This design was run with modified .lib files in place of the original ASAP7 PDK's. Gate delays, capacitances and power were changed (see the excerpt below), so these are not the results of the original ASAP7. The PDK's .lef, .gds and wire RC files are unchanged.

===== src/rtl/floating_point_unit.sv =====
// floating_point_unit: binary16 adder/subtractor with a registered result.
// Computes a + b (dec=0) or a - b (dec=1). Rounds to nearest, ties to even,
// with gradual underflow. There is one cycle of latency, and en stalls the
// result register.
// Ports:
//   clk     rising-edge clock
//   reset   asynchronous active-low reset; clears result to 0x0000
//   en      load enable for the result register
//   dec     0 = add, 1 = subtract (inverts b's sign)
//   a, b    binary16 operands
//   result  registered binary16 result
// Only DATA_WIDTH = 16 is supported.
module floating_point_unit #(
  parameter int unsigned DATA_WIDTH = 16
) (
  input  logic                  clk,
  input  logic                  reset,
  input  logic                  en,
  input  logic                  dec,
  input  logic [DATA_WIDTH-1:0] a,
  input  logic [DATA_WIDTH-1:0] b,
  output logic [DATA_WIDTH-1:0] result
);

  localparam int unsigned EXP_W  = 5;
  localparam int unsigned FRAC_W = 10;
  localparam int unsigned SIG_W  = FRAC_W + 1;   // hidden bit + fraction
  localparam int unsigned EXT_W  = SIG_W + 3;    // + guard, round, sticky
  localparam int unsigned WIDE_W = 2 * EXT_W;

  localparam logic [15:0] QNAN    = 16'h7E00;
  localparam logic [15:0] INF_MAG = 16'h7C00;

  // Leading-zero count of a 14-bit value (14 when the value is zero)
  function automatic logic [3:0] lzc14(input logic [EXT_W-1:0] v);
    lzc14 = 4'(EXT_W);
    for (int i = 0; i < int'(EXT_W); i++) begin
      if (v[i]) lzc14 = 4'(int'(EXT_W) - 1 - i);
    end
  endfunction

  // Operand decode
  logic              sa, sb;
  logic [EXP_W-1:0]  ea, eb, eea, eeb;
  logic [FRAC_W-1:0] fa, fb;
  logic [SIG_W-1:0]  siga, sigb;
  logic              nan_a, nan_b, inf_a, inf_b;

  assign sa    = a[15];
  assign sb    = b[15] ^ dec;
  assign ea    = a[14:10];
  assign eb    = b[14:10];
  assign fa    = a[9:0];
  assign fb    = b[9:0];
  assign eea   = (ea == '0) ? EXP_W'(1) : ea;
  assign eeb   = (eb == '0) ? EXP_W'(1) : eb;
  assign siga  = {(ea != '0), fa};
  assign sigb  = {(eb != '0), fb};
  assign nan_a = (ea == '1) && (fa != '0);
  assign nan_b = (eb == '1) && (fb != '0);
  assign inf_a = (ea == '1) && (fa == '0);
  assign inf_b = (eb == '1) && (fb == '0);

  // Datapath intermediates
  logic              swap;
  logic              sx, sy;
  logic [EXP_W-1:0]  ex, ey, diff, max_sh, sh;
  logic [SIG_W-1:0]  sigx, sigy;
  logic [WIDE_W-1:0] wide;
  logic [EXT_W-1:0]  xm, ym, m;
  logic [EXT_W:0]    sum;
  logic [3:0]        lz;
  logic [5:0]        exp_n, exp_r;
  logic              round_up;
  logic [SIG_W:0]    mant;
  logic [FRAC_W-1:0] frac_r;
  logic [15:0]       next_result;

  // Align, add/subtract, normalize, round and pick special cases
  always_comb begin
    swap        = 1'b0;
    sx          = 1'b0;
    sy          = 1'b0;
    ex          = '0;
    ey          = '0;
    sigx        = '0;
    sigy        = '0;
    diff        = '0;
    wide        = '0;
    xm          = '0;
    ym          = '0;
    sum         = '0;
    lz          = '0;
    max_sh      = '0;
    sh          = '0;
    m           = '0;
    exp_n       = '0;
    exp_r       = '0;
    round_up    = 1'b0;
    mant        = '0;
    frac_r      = '0;
    next_result = '0;

    // Encoded magnitudes order the same way as the values they represent
    swap = (b[14:0] > a[14:0]);
    sx   = swap ? sb   : sa;
    sy   = swap ? sa   : sb;
    ex   = swap ? eeb  : eea;
    ey   = swap ? eea  : eeb;
    sigx = swap ? sigb : siga;
    sigy = swap ? siga : sigb;
    diff = ex - ey;

    // Sticky is folded into the LSB of the aligned smaller operand
    wide = {sigy, 3'b000, WIDE_W'(0)} >> 0;
    wide = {sigy, 3'b000, EXT_W'(0)} >> diff;
    if (diff >= EXP_W'(EXT_W)) begin
      ym = {13'd0, |sigy};
    end else begin
      ym = {wide[WIDE_W-1:EXT_W+1], wide[EXT_W] | (|wide[EXT_W-1:0])};
    end
    xm = {sigx, 3'b000};

    sum = (sx == sy) ? ({1'b0, xm} + {1'b0, ym}) : ({1'b0, xm} - {1'b0, ym});

    // Left shift stops once the exponent reaches 1 (gradual underflow)
    lz     = lzc14(sum[EXT_W-1:0]);
    max_sh = ex - EXP_W'(1);
    sh     = (EXP_W'(lz) < max_sh) ? EXP_W'(lz) : max_sh;

    if (sum[EXT_W]) begin
      m     = {sum[EXT_W:2], sum[1] | sum[0]};
      exp_n = 6'(ex) + 6'd1;
    end else begin
      m     = sum[EXT_W-1:0] << sh;
      exp_n = 6'(ex) - 6'(sh);
    end

    round_up = m[2] & (m[3] | m[1] | m[0]);
    mant     = {1'b0, m[EXT_W-1:3]} + (SIG_W+1)'(round_up);

    // Rounding carry renormalizes; a cleared hidden bit means subnormal
    if (mant[SIG_W]) begin
      exp_r  = exp_n + 6'd1;
      frac_r = mant[SIG_W-1:1];
    end else begin
      exp_r  = mant[SIG_W-1] ? exp_n : 6'd0;
      frac_r = mant[FRAC_W-1:0];
    end

    if (nan_a || nan_b) begin
      next_result = QNAN;
    end else if (inf_a && inf_b && (sa != sb)) begin
      next_result = QNAN;
    end else if (inf_a) begin
      next_result = {sa, INF_MAG[14:0]};
    end else if (inf_b) begin
      next_result = {sb, INF_MAG[14:0]};
    end else if (sum == '0) begin
      next_result = (sa && sb) ? 16'h8000 : 16'h0000;
    end else if (exp_r >= 6'd31) begin
      next_result = {sx, INF_MAG[14:0]};
    end else begin
      next_result = {sx, exp_r[EXP_W-1:0], frac_r};
    end
  end

  // Result register: the only state in the block
  always_ff @(posedge clk or negedge reset) begin
    if (!reset) begin
      result <= '0;
    end else if (en) begin
      result <= DATA_WIDTH'(next_result);
    end
  end

endmodule


===== config.mk =====
export PLATFORM = asap7
export DESIGN_NAME = floating_point_unit
export DESIGN_NICKNAME = d
export VERILOG_FILES = /design/src/rtl/floating_point_unit.sv
export SDC_FILE = /design/constraint.sdc
export NUM_CORES = 1
export LEC_CHECK = 0
export ABC_CLOCK_PERIOD_IN_PS = 1420
export BC_NLDM_LIB_FILES = /design/modified/asap7sc7p5t_AO_RVT_FF_nldm_211120.lib /design/modified/asap7sc7p5t_INVBUF_RVT_FF_nldm_220122.lib /design/modified/asap7sc7p5t_OA_RVT_FF_nldm_211120.lib /design/modified/asap7sc7p5t_SIMPLE_RVT_FF_nldm_211120.lib /design/modified/asap7sc7p5t_SEQ_RVT_FF_nldm_220123.lib
export BUFFER_PORTS_ARGS = -buffer_cell BUFx2_ASAP7_75t_R
export CAP_MARGIN = 20
export CORE_MARGIN = 1
export CORE_UTILIZATION = 62
export CORNER = BC
export DETAILED_ROUTE_END_ITERATION = 6
export PLACE_DENSITY = 0.88
export SYNTH_ARGS = -nofsm -noshare
export SYNTH_HDL_FRONTEND = slang
export SYNTH_SLANG_ARGS = --single-unit

===== constraint.sdc =====
# times in ps, capacitances in fF
create_clock -name clk -period 1420 [get_ports clk]
set_input_delay 0 -clock clk [delete_from_list [all_inputs] [get_ports clk]]
set_output_delay 0 -clock clk [all_outputs]
set_load 1 [all_outputs]

===== asap7_excerpts/config.mk =====
# Some lines of asap7/config.mk
# A value set with ?= is a default, which the design's own settings replace.
export DONT_USE_CELLS          = *x1p*_ASAP7* *xp*_ASAP7*
export DONT_USE_CELLS          += SDF* ICG*
export PLACE_DENSITY ?= 0.60
export MIN_ROUTING_LAYER       ?= M2
export MIN_CLK_ROUTING_LAYER   ?= M4
export MAX_ROUTING_LAYER       ?= M7

===== asap7_excerpts/tech.lef =====
# Some lines of asap7/lef/asap7_tech_1x_201209.lef
LAYER M1
  TYPE ROUTING ;
  DIRECTION VERTICAL ;
  PITCH 0.036 ;
  WIDTH 0.018 ;
END M1
LAYER M2
  TYPE ROUTING ;
  DIRECTION HORIZONTAL ;
  WIDTH 0.018 ;
  PITCH 0.045 0.036 ;
END M2
LAYER M3
  TYPE ROUTING ;
  DIRECTION VERTICAL ;
  PITCH 0.036 ;
  WIDTH 0.018 ;
END M3
LAYER M4
  TYPE ROUTING ;
  DIRECTION HORIZONTAL ;
  PITCH 0.048 ;
  WIDTH 0.024 ;
END M4
LAYER M5
  TYPE ROUTING ;
  DIRECTION VERTICAL ;
  PITCH 0.048 ;
  WIDTH 0.024 ;
END M5
LAYER M6
  TYPE ROUTING ;
  DIRECTION HORIZONTAL ;
  PITCH 0.064 ;
  WIDTH 0.032 ;
END M6
LAYER M7
  TYPE ROUTING ;
  DIRECTION VERTICAL ;
  PITCH 0.064 ;
  WIDTH 0.032 ;
  TYPE ROUTING ;
  DIRECTION VERTICAL ;
END M7
# Some lines of asap7/lef/asap7sc7p5t_28_R_1x_220121a.lef
SITE asap7sc7p5t
  CLASS CORE ;
  SIZE 0.054 BY 0.270 ;
END asap7sc7p5t

===== asap7_excerpts/setRC.tcl =====
# Some lines of asap7/setRC.tcl
# Resistance in kohm and capacitance in fF, per um of wire. Final timing uses extracted values instead.
set_layer_rc -layer M2 -resistance 4.62311E-02 -capacitance 1.84542E-01
set_layer_rc -layer M3 -resistance 3.63251E-02 -capacitance 1.53955E-01
set_layer_rc -layer M4 -resistance 2.03083E-02 -capacitance 1.89434E-01
set_layer_rc -layer M5 -resistance 1.93005E-02 -capacitance 1.71593E-01
set_layer_rc -layer M6 -resistance 1.18619E-02 -capacitance 1.76146E-01
set_layer_rc -layer M7 -resistance 1.25311E-02 -capacitance 1.47030E-01
set_wire_rc -signal -resistance 3.23151E-02 -capacitance 1.73323E-01
set_wire_rc -clock -resistance 5.13971E-02 -capacitance 1.44549E-01

===== asap7_excerpts/modified/cells.lib =====
/* Modified .lib (not the original ASAP7 values) */
/* An excerpt, not the whole library; the values are the modified ones that the flow read. Cells:
   for some kinds of gate, the type with the most instances after synthesis of run 1. Some cells of
   the worst setup path after synthesis of run 1 are included. Delay tables are given for some arcs
   of that path, cut to the rows and columns near its slews and loads. Where several tables fit an
   arc's edges, the slowest sets its delay; tables that set no delay on this path are left out. The
   other tables are samples, cut to their first index points. All files have the units and
   conditions of the first. Everything else is left out. */
/* /design/modified/asap7sc7p5t_AO_RVT_FF_nldm_211120.lib (modified) */
library (asap7sc7p5t_AO_RVT_FF_nldm_211120) {
  delay_model : table_lookup;
  capacitive_load_unit (1,ff);
  leakage_power_unit : "1pW";
  time_unit : "1ps";
  voltage_unit : "1V";
  nom_voltage : 0.77;
  lu_table_template (delay_template_7x7_x1) {
    variable_1 : input_net_transition;
    variable_2 : total_output_net_capacitance;
  }
  power_lut_template (power_template_7x7_x1) {
    variable_1 : input_transition_time;
    variable_2 : total_output_net_capacitance;
  }
  cell (AO21x1_ASAP7_75t_R) {
    area : 0.08748;
    leakage_power () {
      value : 67.2524;
    }
    pin (Y) {
      direction : output;
      function : "(A1 * A2) + (B)";
      max_capacitance : 46.08;
      timing () {
        related_pin : "A1";
        timing_sense : positive_unate;
        timing_type : combinational;
        cell_rise (delay_template_7x7_x1) {
          index_1 ("20, 40, 80");
          index_2 ("2.88, 5.76, 11.52");
          values ( \
            "21.0517, 28.7675, 43.9163", \
            "23.1403, 30.9362, 46.1613", \
            "26.0481, 33.8641, 49.1102" \
          );
        }
      }
      internal_power () {
        related_pin : "B";
        when : "(!A1 * !A2)";
        rise_power (power_template_7x7_x1) {
          index_1 ("5, 10, 20");
          index_2 ("0.72, 1.44, 2.88");
          values ( \
            "0.115844, 0.121293, 0.12602", \
            "0.110281, 0.114766, 0.119658", \
            "0.107024, 0.111089, 0.116256" \
          );
        }
      }
    }
    pin (A1) {
      direction : input;
      capacitance : 0.663409;
      rise_capacitance : 0.663409;
      fall_capacitance : 0.654409;
    }
    pin (A2) {
      direction : input;
      capacitance : 0.678565;
      rise_capacitance : 0.678565;
      fall_capacitance : 0.678381;
    }
    pin (B) {
      direction : input;
      capacitance : 0.678875;
      rise_capacitance : 0.670695;
      fall_capacitance : 0.678875;
    }
  }
}
/* /design/modified/asap7sc7p5t_INVBUF_RVT_FF_nldm_220122.lib (modified) */
library (asap7sc7p5t_INVBUF_RVT_FF_nldm_211120) {
  lu_table_template (delay_template_7x7_x1) {
    variable_1 : input_net_transition;
    variable_2 : total_output_net_capacitance;
  }
  cell (BUFx2_ASAP7_75t_R) {
    area : 0.0729;
    leakage_power () {
      value : 108.723;
    }
    pin (Y) {
      direction : output;
      function : "A";
      max_capacitance : 92.16;
    }
    pin (A) {
      direction : input;
      capacitance : 0.721303;
      rise_capacitance : 0.721303;
      fall_capacitance : 0.720883;
    }
  }
  cell (BUFx6f_ASAP7_75t_R) {
    area : 0.1458;
    pin (Y) {
      direction : output;
      function : "A";
      max_capacitance : 184.32;
      timing () {
        related_pin : "A";
        timing_sense : positive_unate;
        timing_type : combinational;
        cell_rise (delay_template_7x7_x1) {
          index_1 ("5, 10, 20, 40");
          index_2 ("2.88, 5.76, 11.52, 23.04");
          values ( \
            "13.9745, 16.0979, 19.7697, 26.5137", \
            "15.944, 18.0566, 21.6966, 28.4379", \
            "19.113, 21.2501, 24.9059, 31.688", \
            "23.4545, 25.6515, 29.3989, 36.1786" \
          );
        }
      }
    }
    pin (A) {
      direction : input;
      capacitance : 1.66645;
      rise_capacitance : 1.66645;
      fall_capacitance : 1.66203;
    }
  }
  cell (INVx1_ASAP7_75t_R) {
    area : 0.04374;
    leakage_power () {
      value : 36.5301;
    }
    pin (Y) {
      direction : output;
      function : "!A";
      max_capacitance : 46.08;
      timing () {
        related_pin : "A";
        timing_sense : negative_unate;
        timing_type : combinational;
        cell_rise (delay_template_7x7_x1) {
          index_1 ("5, 10");
          index_2 ("0.72, 1.44, 2.88");
          values ( \
            "4.83918, 6.67921, 10.2823", \
            "6.21629, 8.24607, 11.8329" \
          );
        }
      }
    }
    pin (A) {
      direction : input;
      capacitance : 0.765762;
      rise_capacitance : 0.765719;
      fall_capacitance : 0.765762;
    }
  }
}
/* /design/modified/asap7sc7p5t_OA_RVT_FF_nldm_211120.lib (modified) */
library (asap7sc7p5t_OA_RVT_FF_nldm_211120) {
  lu_table_template (delay_template_7x7_x1) {
    variable_1 : input_net_transition;
    variable_2 : total_output_net_capacitance;
  }
  cell (OA21x2_ASAP7_75t_R) {
    area : 0.10206;
    leakage_power () {
      value : 134.968;
    }
    pin (Y) {
      direction : output;
      function : "(A1 * B) + (A2 * B)";
      max_capacitance : 92.16;
    }
    pin (A1) {
      direction : input;
      capacitance : 0.612173;
      rise_capacitance : 0.604019;
      fall_capacitance : 0.612173;
    }
    pin (A2) {
      direction : input;
      capacitance : 0.642005;
      rise_capacitance : 0.642005;
      fall_capacitance : 0.641937;
    }
    pin (B) {
      direction : input;
      capacitance : 0.629958;
      rise_capacitance : 0.629958;
      fall_capacitance : 0.622959;
    }
  }
  cell (OAI21x1_ASAP7_75t_R) {
    area : 0.11664;
    pin (Y) {
      direction : output;
      function : "(!A1 * !A2) + (!B)";
      max_capacitance : 46.08;
      timing () {
        related_pin : "A2";
        timing_sense : negative_unate;
        timing_type : combinational;
        cell_fall (delay_template_7x7_x1) {
          index_1 ("5, 10, 20");
          index_2 ("0.72, 1.44, 2.88");
          values ( \
            "4.78975, 5.94773, 8.21785", \
            "5.49111, 6.72585, 9.00799", \
            "6.52514, 7.92028, 10.4256" \
          );
        }
      }
    }
    pin (A1) {
      direction : input;
      capacitance : 1.22682;
      rise_capacitance : 1.22682;
      fall_capacitance : 1.21267;
    }
    pin (A2) {
      direction : input;
      capacitance : 1.06813;
      rise_capacitance : 1.06683;
      fall_capacitance : 1.06813;
    }
    pin (B) {
      direction : input;
      capacitance : 1.3651;
      rise_capacitance : 1.36449;
      fall_capacitance : 1.3651;
    }
  }
}
/* /design/modified/asap7sc7p5t_SIMPLE_RVT_FF_nldm_211120.lib (modified) */
library (asap7sc7p5t_SIMPLE_RVT_FF_nldm_250407) {
  lu_table_template (delay_template_7x7) {
    variable_1 : input_net_transition;
    variable_2 : total_output_net_capacitance;
  }
  power_lut_template (power_template_7x7) {
    variable_1 : input_transition_time;
    variable_2 : total_output_net_capacitance;
  }
  cell (AND2x2_ASAP7_75t_R) {
    area : 0.08748;
    cell_leakage_power : 95.959;
    leakage_power () {
      value : 95.959;
    }
    pin (Y) {
      direction : output;
      function : "(A * B)";
      max_capacitance : 92.16;
      internal_power () {
        related_pin : "B";
        rise_power (power_template_7x7) {
          index_1 ("5, 10");
          index_2 ("1.44, 2.88");
          values ( \
            "0.675645, 0.698207", \
            "0.665428, 0.68515" \
          );
        }
      }
    }
    pin (A) {
      direction : input;
      capacitance : 0.576838;
      rise_capacitance : 0.576838;
      fall_capacitance : 0.565321;
    }
    pin (B) {
      direction : input;
      capacitance : 0.588551;
      rise_capacitance : 0.587662;
      fall_capacitance : 0.588551;
    }
  }
  cell (AND4x1_ASAP7_75t_R) {
    area : 0.10206;
    pin (Y) {
      direction : output;
      function : "(A * B * C * D)";
      max_capacitance : 46.08;
      timing () {
        related_pin : "C";
        timing_sense : positive_unate;
        timing_type : combinational;
        cell_rise (delay_template_7x7) {
          index_1 ("10, 20, 40");
          index_2 ("1.44, 2.88, 5.76");
          values ( \
            "20.3918, 24.3552, 31.2409", \
            "21.5637, 25.5242, 32.4171", \
            "23.4423, 27.4914, 34.4794" \
          );
        }
      }
    }
    pin (A) {
      direction : input;
      capacitance : 0.670742;
      rise_capacitance : 0.669516;
      fall_capacitance : 0.670742;
    }
    pin (B) {
      direction : input;
      capacitance : 0.626136;
      rise_capacitance : 0.626136;
      fall_capacitance : 0.615382;
    }
    pin (C) {
      direction : input;
      capacitance : 0.624353;
      rise_capacitance : 0.624353;
      fall_capacitance : 0.612645;
    }
    pin (D) {
      direction : input;
      capacitance : 0.642657;
      rise_capacitance : 0.642657;
      fall_capacitance : 0.630205;
    }
  }
  cell (FAx1_ASAP7_75t_R) {
    area : 0.20412;
    pin (CON) {
      direction : output;
      function : "(!A * !B) + (!A * !CI) + (!B * !CI)";
      max_capacitance : 46.08;
      timing () {
        related_pin : "B";
        timing_sense : negative_unate;
        timing_type : combinational;
        when : "(!A * CI)";
        cell_rise (delay_template_7x7) {
          index_1 ("5, 10");
          index_2 ("0.72, 1.44, 2.88, 5.76");
          values ( \
            "13.3286, 16.7482, 23.4045, 36.508", \
            "14.5202, 17.9845, 24.6914, 37.855" \
          );
        }
      }
    }
    pin (SN) {
      direction : output;
      function : "(A * B * !CI) + (A * !B * CI) + (!A * B * CI) + (!A * !B * !CI)";
      max_capacitance : 46.08;
    }
    pin (A) {
      direction : input;
      capacitance : 2.02285;
      rise_capacitance : 2.02285;
      fall_capacitance : 2.02099;
    }
    pin (B) {
      direction : input;
      capacitance : 2.21956;
      rise_capacitance : 2.21632;
      fall_capacitance : 2.21956;
    }
    pin (CI) {
      direction : input;
      capacitance : 1.63478;
      rise_capacitance : 1.63255;
      fall_capacitance : 1.63478;
    }
  }
  cell (MAJx2_ASAP7_75t_R) {
    area : 0.13122;
    cell_leakage_power : 93.9919;
    leakage_power () {
      value : 93.9919;
    }
    pin (Y) {
      direction : output;
      function : "(A * B) + (A * C) + (B * C)";
      max_capacitance : 92.16;
    }
    pin (A) {
      direction : input;
      capacitance : 0.653488;
      rise_capacitance : 0.653488;
      fall_capacitance : 0.653185;
    }
    pin (B) {
      direction : input;
      capacitance : 1.23819;
      rise_capacitance : 1.22725;
      fall_capacitance : 1.23819;
    }
    pin (C) {
      direction : input;
      capacitance : 1.06629;
      rise_capacitance : 1.06376;
      fall_capacitance : 1.06629;
    }
  }
  cell (NAND2x1_ASAP7_75t_R) {
    area : 0.08748;
    cell_leakage_power : 56.9578;
    leakage_power () {
      value : 56.9578;
    }
    pin (Y) {
      direction : output;
      function : "(!A) + (!B)";
      max_capacitance : 46.08;
      timing () {
        related_pin : "A";
        timing_sense : negative_unate;
        timing_type : combinational;
        cell_rise (delay_template_7x7) {
          index_1 ("10, 20");
          index_2 ("0.72, 1.44, 2.88");
          values ( \
            "11.6485, 14.1462, 19.0052", \
            "15.2449, 18.2167, 23.2674" \
          );
        }
      }
    }
    pin (A) {
      direction : input;
      capacitance : 1.02503;
      rise_capacitance : 1.02503;
      fall_capacitance : 0.993044;
    }
    pin (B) {
      direction : input;
      capacitance : 1.02652;
      rise_capacitance : 1.02499;
      fall_capacitance : 1.02652;
    }
  }
  cell (NOR2x1_ASAP7_75t_R) {
    area : 0.08748;
    cell_leakage_power : 33.4872;
    leakage_power () {
      value : 33.4872;
    }
    pin (Y) {
      direction : output;
      function : "(!A * !B)";
      max_capacitance : 46.08;
      timing () {
        related_pin : "A";
        timing_sense : negative_unate;
        timing_type : combinational;
        cell_rise (delay_template_7x7) {
          index_1 ("5, 10");
          index_2 ("0.72, 1.44");
          values ( \
            "6.17799, 7.89804", \
            "7.28769, 9.06264" \
          );
        }
      }
    }
    pin (A) {
      direction : input;
      capacitance : 1.41627;
      rise_capacitance : 1.36858;
      fall_capacitance : 1.41627;
    }
    pin (B) {
      direction : input;
      capacitance : 1.43545;
      rise_capacitance : 1.43545;
      fall_capacitance : 1.4329;
    }
  }
  cell (OR3x1_ASAP7_75t_R) {
    area : 0.08748;
    cell_leakage_power : 55.3331;
    leakage_power () {
      value : 55.3331;
    }
    pin (Y) {
      direction : output;
      function : "(A) + (B) + (C)";
      max_capacitance : 46.08;
      timing () {
        related_pin : "A";
        timing_sense : positive_unate;
        timing_type : combinational;
        cell_rise (delay_template_7x7) {
          index_1 ("5, 10");
          index_2 ("0.72, 1.44");
          values ( \
            "7.28944, 8.80825", \
            "8.31631, 9.83704" \
          );
        }
      }
    }
    pin (A) {
      direction : input;
      capacitance : 0.601399;
      rise_capacitance : 0.601399;
      fall_capacitance : 0.60027;
    }
    pin (B) {
      direction : input;
      capacitance : 0.564132;
      rise_capacitance : 0.553343;
      fall_capacitance : 0.564132;
    }
    pin (C) {
      direction : input;
      capacitance : 0.594567;
      rise_capacitance : 0.58251;
      fall_capacitance : 0.594567;
    }
  }
  cell (TIEHIx1_ASAP7_75t_R) {
    area : 0.04374;
    cell_leakage_power : 1.08106;
    leakage_power () {
      value : 1.08106;
    }
    pin (H) {
      direction : output;
      function : "1";
    }
  }
  cell (XNOR2x2_ASAP7_75t_R) {
    area : 0.16038;
    cell_leakage_power : 135.841;
    leakage_power () {
      value : 135.841;
    }
    pin (Y) {
      direction : output;
      function : "(A * B) + (!A * !B)";
      max_capacitance : 92.16;
      timing () {
        related_pin : "B";
        timing_sense : negative_unate;
        timing_type : combinational;
        when : "!A";
        cell_fall (delay_template_7x7) {
          index_1 ("10, 20, 40");
          index_2 ("2.88, 5.76");
          values ( \
            "32.8857, 37.8161", \
            "35.1031, 40.0447", \
            "38.1413, 43.0404" \
          );
        }
      }
      internal_power () {
        related_pin : "B";
        rise_power (power_template_7x7) {
          index_1 ("5, 10, 20");
          index_2 ("1.44, 2.88, 5.76");
          values ( \
            "1.39657, 1.41861, 1.43732", \
            "1.38323, 1.40395, 1.4238", \
            "1.37514, 1.39628, 1.41631" \
          );
        }
      }
    }
    pin (A) {
      direction : input;
      capacitance : 1.32033;
      rise_capacitance : 1.31251;
      fall_capacitance : 1.32033;
    }
    pin (B) {
      direction : input;
      capacitance : 1.23749;
      rise_capacitance : 1.23749;
      fall_capacitance : 1.12022;
    }
  }
}
/* /design/modified/asap7sc7p5t_SEQ_RVT_FF_nldm_220123.lib (modified) */
library (asap7sc7p5t_SEQ_RVT_FF_nldm_220123) {
  lu_table_template (delay_template_7x7) {
    variable_1 : input_net_transition;
    variable_2 : total_output_net_capacitance;
  }
  cell (DFFASRHQNx1_ASAP7_75t_R) {
    area : 0.37908;
    leakage_power () {
      value : 158.257;
    }
    pin (QN) {
      direction : output;
      function : "IQN";
      max_capacitance : 46.08;
      timing () {
        related_pin : "CLK";
        timing_sense : non_unate;
        timing_type : rising_edge;
        cell_rise (delay_template_7x7) {
          index_1 ("5, 10, 20");
          index_2 ("0.72, 1.44");
          values ( \
            "31.4023, 34.4044", \
            "32.6902, 35.7008", \
            "34.9918, 38.0028" \
          );
        }
      }
    }
    pin (CLK) {
      direction : input;
      capacitance : 0.593719;
      rise_capacitance : 0.593719;
      fall_capacitance : 0.59349;
    }
    pin (D) {
      direction : input;
      capacitance : 0.735646;
      rise_capacitance : 0.735646;
      fall_capacitance : 0.732203;
    }
    pin (RESETN) {
      direction : input;
      capacitance : 0.947433;
      rise_capacitance : 0.947433;
      fall_capacitance : 0.944358;
    }
    pin (SETN) {
      direction : input;
      capacitance : 1.37406;
      rise_capacitance : 1.37129;
      fall_capacitance : 1.37406;
    }
    ff (IQN,IQNN) {
      clear : "!SETN";
      clocked_on : "CLK";
      next_state : "!D";
      preset : "!RESETN";
    }
  }
}

The following results are with the modified .lib, not the original.
After elaboration in Yosys (flattened, before gate mapping)

Index checks and enable logic that the tools add are counted.

Register bits after elaboration: 16
Input port bits: 36
Output and inout port bits: 16
Word-level logic and storage cells: 81

Add/subtract/negate cells: 8
Magnitude comparators: 4
Equality and inequality tests: 4
Shift-type cells: 2
Mux-type cells: 37
Bitwise gates (word level): 6
Reductions and logical operators: 19

Operators by type and width:

| operator                                                      | number |
|---|---|
| 16-bit 2-to-1 mux                                             | 6 |
| 4-bit 2-to-1 mux                                              | 12 |
| 15-bit 2-to-1 mux                                             | 2 |
| 14-bit 2-to-1 mux                                             | 2 |
| 28-bit by 5-bit right shift with 28-bit output                | 1 |
| 5-bit 2-to-1 mux                                              | 5 |
| 11-bit 2-to-1 mux                                             | 2 |
| 10-bit zero test                                              | 2 |
| 10-bit nonzero test                                           | 2 |
| 6-bit 2-to-1 mux                                              | 3 |
| 14-bit by 14-bit adder with 15-bit output                     | 1 |
| 15-bit > comparator                                           | 1 |
| 15-bit zero test                                              | 1 |
| 14-bit by 14-bit subtractor with 15-bit output                | 1 |
| 14-bit OR reduction                                           | 1 |
| 14-bit by 5-bit << shifter with 14-bit output                 | 1 |
| 11-bit by 1-bit adder with 12-bit output                      | 1 |
| 11-bit OR reduction                                           | 1 |
| 5-bit equality test, second input constant                    | 2 |
| 5-bit zero test                                               | 2 |
| 10-bit 2-to-1 mux                                             | 1 |
| 5-bit nonzero test                                            | 2 |
| 1-bit logical AND                                             | 7 |
| 5-bit by 1-bit adder with 6-bit output, second input constant | 1 |
| 15 further kinds                                              | 20 |

Longest topological paths before layout

Gate-level depths: netlist of run 1.

Word-level depth: 41
Gate-level depth with buffers: 41

Worst setup path after synthesis of run 1

OpenSTA, ideal clock, no wires.

Path type: input -> register
From: input b[11]
To: register result[9]
Data arrival time: 872.8 ps
Data required time: 1407.4 ps
Setup slack: 534.6 ps
Cell stages on the path: 39
Cells stage by stage: BUFx6f > XNOR2x1 > AND4x1 > AND5x2 > OA21x2 > AO221x2 > BUFx6f > AND2x2 > BUFx4f > AO21x1 > AND2x2 > AND5x1 > AO31x2 > XNOR2x2 > OA211x2 > AO32x1 > NOR3x1 > AOI211x1 > [... 3 more ...] > AO211x2 > NAND2x1 > OA21x2 > BUFx6f > OA21x2 > BUFx3 > XNOR2x2 > AND2x2 > FAx1 > FAx1 > FAx1 > XNOR2x2 > XNOR2x2 > NAND2x1 > OAI21x1 > AO32x1 > NAND3x2 > AO221x2

Word-level cells in the longest chain between the ends: 41
Elaborated cells on any way between the ends: 66

RTL lines:

| item                                                                         | line | text |
|---|---|---|
| from (decl)                                                                  | 21   | `input logic [DATA_WIDTH-1:0] b,` |
| parallel branches: the longest is 40 deep, another holds 15-bit > comparator | n/a  |  |
| 16-bit 2-to-1 mux (*)                                                        | 151  | `if (nan_a \|\| nan_b) begin` |
| to (signal assigned)                                                         | 173  | `result <= DATA_WIDTH'(next_result);` |
| to (decl)                                                                    | 22   | `output logic [DATA_WIDTH-1:0] result` |

Every way passes the cells marked *.
A chain may end at the register's enable or synchronous reset.

Worst setup path in the final report of run 1

From: input a[13]
To: register result[9]

Word-level cells in the longest chain between the ends: 41
Elaborated cells on any way between the ends: 66

RTL lines:

| item                                                                         | line | text |
|---|---|---|
| from (decl)                                                                  | 20   | `input logic [DATA_WIDTH-1:0] a,` |
| parallel branches: the longest is 40 deep, another holds 15-bit > comparator | n/a  |  |
| 16-bit 2-to-1 mux (*)                                                        | 151  |  |

Marks and branches as above.

Cells and area after synthesis of run 1, for the excerpt's cell types

Instances and area:

| cell type                     | number | area of all instances (sq um) |
|---|---|---|
| AND2x2                        | 90     | 7.873 |
| AO21x1                        | 81     | 7.086 |
| OR3x1                         | 63     | 5.511 |
| NAND2x1                       | 60     | 5.249 |
| INVx1                         | 59     | 2.581 |
| OA21x2                        | 47     | 4.797 |
| XNOR2x2                       | 45     | 7.217 |
| NOR2x1                        | 29     | 2.537 |
| BUFx2                         | 26     | 1.895 |
| OAI21x1                       | 23     | 2.683 |
| DFFASRHQNx1                   | 16     | 6.065 |
| MAJx2                         | 15     | 1.968 |
| BUFx6f                        | 12     | 1.750 |
| AND4x1                        | 8      | 0.816 |
| FAx1                          | 3      | 0.612 |
| TIEHIx1                       | 1      | 0.044 |
| types not in the excerpt (38) | 333    | 44.556 |
| total                         | 911    | 103.241 |

Worst setup path after synthesis of run 1, arc by arc

OpenSTA, ideal clock, no wires.

Path type: input -> register
Arrival at the input port: 0.0 ps

Arc by arc:

| cell type         | arc     | edges      | slew at the input (ps) | output load (fF) | arc delay (ps) | output arrival (ps) |
|---|---|---|---|---|---|---|
| BUFx6f            | A->Y    | rise->rise | 0.0                    | 7.90             | 15.5           | 15.5 |
| XNOR2x1           | A->Y    | rise->rise | 14.0                   | 1.90             | 22.0           | 37.5 |
| AND4x1            | C->Y    | rise->rise | 21.0                   | 1.58             | 22.0           | 59.5 |
| AND5x2            | A->Y    | rise->rise | 12.8                   | 1.06             | 19.3           | 78.8 |
| OA21x2            | B->Y    | rise->rise | 9.1                    | 1.51             | 13.3           | 92.1 |
| AO221x2           | A2->Y   | rise->rise | 7.0                    | 4.83             | 30.2           | 122.4 |
| BUFx6f            | A->Y    | rise->rise | 20.9                   | 7.82             | 22.7           | 145.1 |
| AND2x2            | A->Y    | rise->rise | 14.4                   | 3.71             | 16.5           | 161.6 |
| BUFx4f            | A->Y    | rise->rise | 12.5                   | 8.80             | 23.8           | 185.4 |
| AO21x1            | A1->Y   | rise->rise | 20.4                   | 3.76             | 23.4           | 208.8 |
| AND2x2            | B->Y    | rise->rise | 25.2                   | 1.23             | 15.8           | 224.6 |
| AND5x1            | E->Y    | rise->rise | 6.8                    | 1.07             | 25.0           | 249.6 |
| [... 15 more ...] | n/a     | n/a        | n/a                    | n/a              | n/a            | n/a |
| XNOR2x2           | A->Y    | rise->fall | 26.4                   | 2.40             | 35.9           | 621.0 |
| AND2x2            | B->Y    | fall->fall | 13.0                   | 2.22             | 14.5           | 635.5 |
| FAx1              | B->CON  | fall->rise | 8.0                    | 1.63             | 18.4           | 653.9 |
| FAx1              | CI->CON | rise->fall | 33.7                   | 1.63             | 20.3           | 674.2 |
| FAx1              | CI->CON | fall->rise | 27.0                   | 3.61             | 31.6           | 705.8 |
| XNOR2x2           | A->Y    | rise->rise | 51.2                   | 1.24             | 32.1           | 737.9 |
| XNOR2x2           | B->Y    | rise->fall | 10.5                   | 4.21             | 35.3           | 773.2 |
| NAND2x1           | A->Y    | fall->rise | 18.1                   | 1.07             | 15.9           | 789.1 |
| OAI21x1           | A2->Y   | rise->fall | 17.5                   | 0.55             | 5.9            | 795.1 |
| AO32x1            | A3->Y   | fall->fall | 6.9                    | 2.75             | 28.5           | 823.5 |
| NAND3x2           | A->Y    | fall->rise | 18.2                   | 5.45             | 21.7           | 845.2 |
| AO221x2           | B1->Y   | rise->rise | 34.9                   | 0.74             | 27.5           | 872.8 |

Data arrival time: 872.8 ps
Data required time: 1407.4 ps
Setup slack: 534.6 ps

The following results are with the modified .lib, not the original.
==> results.md, run 1 <==
* Status: completed
* Setup CP Type: in -> reg
* Final worst setup slack at roughly 470 ps
* Iter 0 DRT Violations at between 200 and 300
* Inst Count DP at slightly above 1000
* Post-synth top flop: DFFASRHQNx1
* Die area at ~220 um2
* Die Y at ~15 um
* Cell-internal power at between 300 and 400 uW
* Antenna viol nets, final at 0
* Slowest-stage cell, CP: AOI221x1
* Seq pwr share at between 6 and 7%
* # rows at 47
* First-pass GRT wire length at around 3800 um
* Post-synth top area cell: AND2x2
* CTS Root Cell: BUFx4
* Setup crit end kind: register
* Pwr dens at 5230 nW/um2
* Final net count at slightly below 1000
* First-pass DRT Iterations at 4
* Clock-pin transition on the worst setup and hold timing paths at between 15 and 20 ps
* Yosys warning count at 1
* Synthesized instance count at around 910
* Routed length per instance at 2.335 um
* I/O pin cnt at 52
* Worst Skew at 0 ps
* Final WL at ~2400 um
* Area grow syn2layout at 3.715%
* DR vias/cell at 8.758
* Clock net sink count at 16
* Post-route clock period utilization at between 60% and 70%
* Syn_area_per_cell at around 0.11 um2
* Top-count cell post-synth: AND2x2
* Cell Count, Final, Fillers Out at 1037
* Slowest stage delay, CP at around 70 ps
* RSZ-0062 raised after global routing: no
* Least-Margin Pin Slew at around 150 ps
* Largest regs: result (16)
* Async set or reset register ratio after synthesis at 100.0%
* Final Max Slew Viols at 0
* Worst-Skew Late Latency at slightly below 50 ps
* Max FFs per register at 16
* Grt ovf at 0
* Commonest cells in the netlist: AND2x2 (90), AO21x1 (81), OR3x1 (63)
* Fraction of layout cells with a size suffix above 1 at 42.10%
* Starting Density at around 63%
* Die Wd at ~15 um
* Sw Share at a little under half
* Max Root-Sink Buffers at 2
* CTS tree: done
* Net Sw Power at ~250 uW
* Sequential fraction of the synthesis area at 5.875%
* Pin count of the biggest net entering global routing at 25
* N_diodes at 0
* Flops & latches, synth at 16
* Hold WS at approximately 4 ps
* Critical path startpoint category: input port
* Final hold viol count at 0
* Vias in the first global route at just under 8000
* Worst rel slew slack at approximately half
* Worst EP arrival at roughly 1000 ps
* FMAX at approximately 1.1 GHz
* Yosys cell types at 54
* Largest Register: result
* Util after Layout at 65.65%
* GRT Total Usage at about an eighth
* Comb power frac at 89.8%
* Min Tclk post-route at 951.5 ps
* Post-Syn Area at 103.2 um2
* Via count at around 9000
* Leading post-synthesis cells by cell area: AND2x2 (7.6%), XNOR2x2 (7.0%), AO21x1 (6.9%)
* Inserted Clock Buffers at 3
* DRC Markers at 0
* Peak VDD IR at around 1500 uV
* Worst-path fanout max at 21
* Share of the synthesized area in the top cell type at under 10%
* Hold Path Class: in -> reg
* Pre-CTS setup slack at between 400 and 500 ps
* H-tree levels at 1
* Clock share of power at under 10%
* Core area at 163.1 um2
* DP Wirelength at between 1500 and 2000 um
* Cell leakage power at between 0.06 and 0.07 uW
* RePlAce Congestion at about 0.6
* Required time of the critical path at roughly 1500 ps
* Setup tns final at 0 ps
* I/O Buffers at 51
* # setup viols final at 0
* Max_cap viols at 0
area by class of cell:
cell class                      count  area, um2
Multi-Input combinational cell    791      90.35
Fill cell                         851      56.02
Sequential cell                    16      6.065
Timing Repair Buffer               57      4.155
Tap cell                           94      2.741
Inverter                           59      2.581
Tie cell                           16     0.6998
Clock buffer                        4     0.4811
final timing paths:
kind	start	endpoint	slack [ps]	cells after the start
min in group asynchronous	reset	result[11]	12	4
max in group asynchronous	reset	result[0]	1392	4
worst min-delay path	en	result[9]	4	4
worst max register to register	result[9]	result[9]	1340	2
worst min register to register	result[11]	result[11]	42	2
worst max-delay path	a[13]	result[9]	469	34
per-stage QoR:
stage	power [uW]	area, um2
2_1_floorplan	495.7	103.9
3_3_place_gp	534.3	106.2
3_5_place_dp	537.0	106.2
4_1_cts	555.8	107.1
5_1_grt	576.3	107.1
6_report	560.0	107.1
logic make-up after synthesis:
family | share of synthesized area (%)
and+or+nand+nor | 36.65
AOI/OAI and AO/OA | 38.68
buffers and inverters | 6.567
adders and majority gates | 2.500
DFF | 5.875
xor gates and xnor gates | 9.688
other | 0.04237
power by group through the flow:
stage               Sequential [uW]  Clock (uW)  Combinational, uW
detailed placement             39.4           0                498
floorplan                      39.2           0                456
CTS                            38.7        18.2                499
finish                         38.7        18.2                503
global placement               39.3           0                495
global route                   39.0        18.7                519
layer usage:
| metal | GRT usage, % | vias to the layer above | routed length (um) |
|---|---|---|---|
| M2 | 28.70 | 4822 | 799 |
| M4 | 2.001 | 62 | 306 |
| M5 | 2.319 | 2 | 62 |
| M3 | 27.75 | 757 | 1250 |
| M6 | 0 | 2 | 0 |
| M1 | - | 3437 | - |
| M7 | 0 | - | 1 |
worst max-delay path, delay by kind of cell:
kind	cells	cell delay, ps
buf+inv	1	24
compound gates	13	370
simple gates	11	287
fa+ha+maj	3	75
xor+xnor	6	211
cells in the final DEF, fill, tap and decap left out, drive strengths merged, types with 13 or more instances in the layout:
cell,n
AND3,41
INV,59
OR4,20
TIEHI,16
AOI21,24
BUF,61
MAJ,15
OA21,47
OA211,35
XNOR2,49
OAI21,23
AO32,18
XOR2,13
DFFASRHQN,16
OR2,30
AO21,85
NAND2,62
AND2,93
OR3,63
NOR2,30
repair_timing:
item,CTS,global route
resized for setup,0,0
endpoints found under the hold margin,27,0
setup buffers,0,0
hold buffers,6,0
setup endpoints to repair,0,0
Note: power is estimated with default switching activity, not from simulation.
==> run 2: changes to the inputs <==
==> config.mk (replaced) <==
export PLATFORM = asap7
export DESIGN_NAME = floating_point_unit
export DESIGN_NICKNAME = d
export VERILOG_FILES = /design/src/rtl/floating_point_unit.sv
export SDC_FILE = /design/constraint.sdc
export NUM_CORES = 1
export LEC_CHECK = 0
export ABC_CLOCK_PERIOD_IN_PS = 860
export BC_NLDM_LIB_FILES = /design/modified/asap7sc7p5t_AO_RVT_FF_nldm_211120.lib /design/modified/asap7sc7p5t_INVBUF_RVT_FF_nldm_220122.lib /design/modified/asap7sc7p5t_OA_RVT_FF_nldm_211120.lib /design/modified/asap7sc7p5t_SIMPLE_RVT_FF_nldm_211120.lib /design/modified/asap7sc7p5t_SEQ_RVT_FF_nldm_220123.lib
export BUFFER_PORTS_ARGS = -buffer_cell BUFx2_ASAP7_75t_R
export CAP_MARGIN = 20
export CORE_MARGIN = 1
export CORE_UTILIZATION = 57
export CORNER = BC
export DETAILED_ROUTE_END_ITERATION = 6
export PLACE_DENSITY = 0.86
export SYNTH_ARGS = -nofsm -noshare
export SYNTH_HDL_FRONTEND = slang
export SYNTH_SLANG_ARGS = --single-unit
==> constraint.sdc (replaced) <==
# times in ps, capacitances in fF
create_clock -name clk -period 860 [get_ports clk]
set_input_delay 0 -clock clk [delete_from_list [all_inputs] [get_ports clk]]
set_output_delay 0 -clock clk [all_outputs]
set_load 1 [all_outputs]
The following results are with the modified .lib, not the original.
==> run 2 against run 1 <==
  * Sequential cell count stayed put
  * Clock skew stayed put
  * Wire length is 4.2% higher
  * Clock-buffer cell count stayed put
  * Clock power is 67% higher
  * Largest cell class unchanged
==> results.md, run 2 (synthesized netlist as in run 1, its figures left out) <==
* Wire length on M2 at about 830 um
* DR vias/cell at 8.567
* RePlAce Congestion at 0.6072
* I/O pin cnt at between 50 and 60
* Critical path startpoint category: input port
* Required time of the critical path at roughly 900 ps
* M4 WL at between 300 and 400 um
* RSZ-0062 raised after global routing: no
* H-tree levels at 1
* Final Max Slew Viols at 0
* N_diodes at 0
* Most used cell, CP: XNOR2x2
* Max FFs per register at 16
* Grt ovf at 0
* Fraction of layout cells with a size suffix above 1 at between 40% and 50%
* Worst-Skew Late Latency at 50 ps
* DP Wirelength at roughly 2000 um
* Area grow syn2layout at 9.504%
* Pin count of the biggest net entering global routing at 24
* Die Wd at between 15 and 20 um
* Final net count at 1039
* Util after Layout at between 60% and 70%
* Setup CP Type: in -> reg
* Hold Path Class: in -> reg
* FMAX at ~1.2 GHz
* Clock net sink count at 16
* Cell leakage power at ~0.072 uW
* Slowest-stage cell, CP: AOI221x1
* Min Tclk post-route at a little over 800 ps
* Worst Skew at 0 ps
* Peak VDD IR at ~2700 uV
* Post-route clock period utilization at a little over nine tenths
* M3 wire length at roughly 1300 um
* # rows at 49
* CTS tree: done
* GRT Total Usage at approximately an eighth
* Max_cap viols at 0
* Clock-pin transition on the worst setup and hold timing paths at 21 ps
* Worst-path fanout max at 10
* Pwr dens at between 8000 and 9000 nW/um2
* DRC Markers at 0
* Slowest stage delay, CP at roughly 37 ps
* FF-to-FF path depth at 2
* Worst EP arrival at just under 900 ps
* Total Power at ~970 uW
* Via count at approximately 9400
* First-pass DRT Iterations at 4
* I/O Buffers at 51
* Max Root-Sink Buffers at 2
* Die area at between 200 and 250 um2
* Least-Margin Pin Slew at approximately 86 ps
* Setup tns final at 0 ps
* Iter 0 DRT Violations at roughly 250
* CTS resizes at 0
* # setup viols final at 0
* Largest regs: result (16)
* Commonest non-fill, non-tap cell in the layout: AND2x2
* Largest Register: result
* Hold Crit Depth at 4
* Routed length per instance at 2.300 um
* Core area at 177.2 um2
* Antenna viol nets, final at 0
* Inserted Clock Buffers at 3
* Starting Density at around 58%
* CTS Root Cell: BUFx4
* Commonest cells after routing, fill and taps aside: AND2x2 (89), AO21x1 (79), OR3x1 (62)
* Vias in the first global route at between 8000 and 9000
* Final hold viol count at 0
* Die Y at roughly 15 um
* Worst rel slew slack at ~73%
* Final WL at roughly 2500 um
* Setup crit end kind: register
* First-pass GRT wire length at 4035 um
* Status: completed
-- run 2: changes by cell type in the layout (fill, tap and decap cells not counted), moves of 2 or more --
cell / delta
AO21x1: -2
BUFx3: +51
NAND2x2: +3
AND3x4: +2
NAND2x1: -3
BUFx6f: +5
AO21x2: +2
-- run 2: routing by layer --
| layer | part of all wire [%] | track usage, % |
|---|---|---|
| M2 | 33 | 28.55 |
| M3 | 53 | 27.47 |
| M4 | 12 | 1.614 |
| M5 | 1.8 | 1.559 |
| M6 | 0 | 0 |
| M7 | 0 | 0 |
-- run 2: timing repair --
item | 4_1_cts | 5_1_grt
hold buffers | 6 | 0
hold endpoints to repair | 27 | 0
setup buffers | 0 | 0
-- run 2: worst paths after layout --
kind / slack [ps] / from / to
min reg2reg: 42 / result[14] / result[14]
min: 2 / en / result[9]
max: 31 / a[13] / result[9]
max in group asynchronous: 833 / reset / result[15]
max reg2reg: 780 / result[9] / result[9]
min in group asynchronous: 10 / reset / result[11]
-- run 2: layout make-up --
class	count	area, um2
multi-input cells	791	91.02
repair buffers	113	9.346
flip-flops and latches	16	6.065
fillers	893	64.12
clock buffers	4	0.4811
well taps	98	2.858
inverters	59	2.581
tie cells	16	0.6998
-- run 2: worst max-delay path: cells and delay by family --
| family | cells | cell delay, ps |
|---|---|---|
| compound gates | 14 | 303 |
| xor+xnor | 5 | 171 |
| fa+ha+maj | 3 | 73 |
| buf+inv | 3 | 79 |
| simple gates | 11 | 230 |
-- run 2: where the power goes --
group | internal (uW) | switching, uW
Clock | 19.4 | 11.0
Combinational | 459 | 418
Sequential | 59.8 | 4.30
Total | 538 | 433
-- run 2: metrics by stage --
step	instances	cell area, um2	setup slack, ps	hold slack, ps
after floorplan	926	105.1	-2.043	-14.37
after global placement	1087	112.1	-4.471	17.75
after detailed placement	1087	112.1	-10.64	18.52
after CTS	1097	113.1	36.76	1.155
after global routing	1097	113.1	11.98	1.641
final	1097	113.1	30.88	1.524
==> run 3: changes to the inputs <==
--- a/config.mk
+++ b/config.mk
@@ -14,6 +14,7 @@
 export CORNER = BC
 export DETAILED_ROUTE_END_ITERATION = 6
 export PLACE_DENSITY = 0.86
+export REMOVE_ABC_BUFFERS = 1
 export SYNTH_ARGS = -nofsm -noshare
 export SYNTH_HDL_FRONTEND = slang
 export SYNTH_SLANG_ARGS = --single-unit
The following results are with the modified .lib, not the original.
==> run 3 against run 2 <==
  * Core utilization decreased by 0.18 points
  * Largest power group unchanged
  * Fmax decreased by 0.38%
  * Clock-buffer cell count unchanged
  * Critical endpoint unchanged
  * Clock skew unchanged
==> results.md, run 3 (synthesized netlist as in run 1, its figures left out) <==
* Status: completed
* Multi-input logic area at about 90 um2
* Required time of the critical path at ~900 ps
* Buffer and inverter count on the worst path at 3
* Clock net sink count at 16
* Util after Layout at between 60% and 70%
* Reg-to-reg slack, setup at between 700 and 800 ps
* Max FFs per register at 16
* Antenna viol nets, final at 0
* RePlAce Congestion at 0.6373
* CTS tree: done
* Worst Skew at 0 ps
* Filler instances at around 920
* I/O Buffers at between 50 and 60
* Die Wd at approximately 15 um
* Largest Register: result
* Vias in the first global route at roughly 8300
* CTS hold repair buffers at 6
* Hold Crit Depth at 4
* DR vias/cell at 8.740
* # setup viols final at 0
* N_diodes at 0
* Slowest stage delay, CP at about 38 ps
* Pre-CTS setup slack at -8.943 ps
* Max_cap viols at 0
* Sequential standard cell area at 6.065 um2
* Kind of cell adding the most delay to the critical path: compound AO/OA/AOI/OAI gates
* Area grow syn2layout at 9.194%
* Final Max Slew Viols at 0
* Final hold viol count at 0
* Pwr dens at 8615 nW/um2
* DP Wirelength at about 2100 um
* Setup CP Type: in -> reg
* Via count at just under 10000
* Pin count of the biggest net entering global routing at 24
* Inst Count DP at between 1000 and 1500
* Final WL at ~2600 um
* CTS Root Cell: BUFx4
* GRT Total Usage at about 12%
* Critical path startpoint category: input port
* Hold Crit Start: en
* Starting Density at between 50% and 60%
* H-tree levels at 1
* Commonest non-fill, non-tap cell in the layout: AND2x2
* FMAX at approximately 1.2 GHz
* Worst EP arrival at ~870 ps
* Final worst setup slack at between 20 and 30 ps
* Max Root-Sink Buffers at 2
* Cell leakage power at between 0.07 and 0.08 uW
* Most used cell, CP: XNOR2x2
* DRC Markers at 0
* Peak VDD IR at 2683 uV
* Fraction of layout cells with a size suffix above 1 at 45.45%
* Worst-Skew Late Latency at between 50 and 60 ps
* Core area at approximately 180 um2
* Least-Margin Pin Slew at roughly 88 ps
* Inserted Clock Buffers at 3
* Setup crit end kind: register
* Worst-path fanout max at 12
* Routed length per instance at approximately 2.3 um
* Clock-pin transition on the worst setup and hold timing paths at around 21 ps
* FF-to-FF path depth at 2
* Min Tclk post-route at roughly 830 ps
* Worst rel slew slack at 72.43%
* Cell Count, Final, Fillers Out at ~1100
* CTS resizes at 0
* Hold Path Sink: result[9]
* RSZ-0062 raised after global routing: no
* Worst r2r src: result[9]
* Post-route clock period utilization at around 97%
* Reg2reg end: result[9]
* Number of setup buffers added after CTS at 0
* Final net count at between 1000 and 1500
* Fin area at roughly 110 um2
* Largest regs: result (16)
* First-pass GRT wire length at ~4100 um
* CP Depth at 36
* Slowest-stage cell, CP: AO221x2
* Iter 0 DRT Violations at about 290
* Die area at roughly 240 um2
* DP Area at approximately 110 um2
* I/O pin cnt at 52
* Die Y at 15.46 um
* Grt ovf at 0
* Commonest cells after routing, fill and taps aside: AND2x2 (90), AO21x1 (81), OR3x1 (63)
* First-pass DRT Iterations at 6
* Hold Path Class: in -> reg
* # rows at between 40 and 50
run 3: worst min-delay path: stages:
cell and delay, ps:
BUFx2 14, BUFx2 21, AND4x1 10, AO221x2 18
run 3: per-stage QoR:
stage,TNS (ps),hold slack [ps],power [uW]
2_1_floorplan,-263.8,-14.37,792.1
3_5_place_dp,-49.85,19.05,927.9
4_1_cts,0,1.875,961.4
6_report,0,1.782,971.2
5_1_grt,0,2.650,995.6
3_3_place_gp,0,18.48,919.9
run 3: area by class of cell:
| class | count | area share (%) |
|---|---|---|
| clock buffer | 4 | 0.4268 |
| tap | 98 | 2.535 |
| multi-input combinational | 791 | 80.15 |
| tie | 16 | 0.6208 |
| timing repair buffer | 115 | 8.601 |
| inverter | 59 | 2.289 |
| sequential | 16 | 5.380 |
run 3: worst max path at each step:
stage | start | end | slack (ps)
after floorplan | b[13] | result[9] | -30
after global placement | b[9] | result[9] | 0.4
after detailed placement | a[12] | result[9] | -9
after CTS | a[10] | result[9] | 38
after global routing | a[12] | result[9] | 11
final | a[10] | result[9] | 28
run 3: routing by layer:
layer	global-route usage (%)	share of wire, %	routed length (um)	vias up
M6	0	0.039	1	0
M2	28.67	33	854	5134
M1	-	-	-	3550
M5	1.796	2.1	54	2
M4	2.413	14	351	72
M3	27.04	51	1305	847
M7	0	0	0	-
run 3: power breakdown:
group,internal [uW],total [uW],switching (uW)
sequential,59.8,64.0,4.18
clock,19.4,30.8,11.4
combinational,458,876,418
total,537,971,434
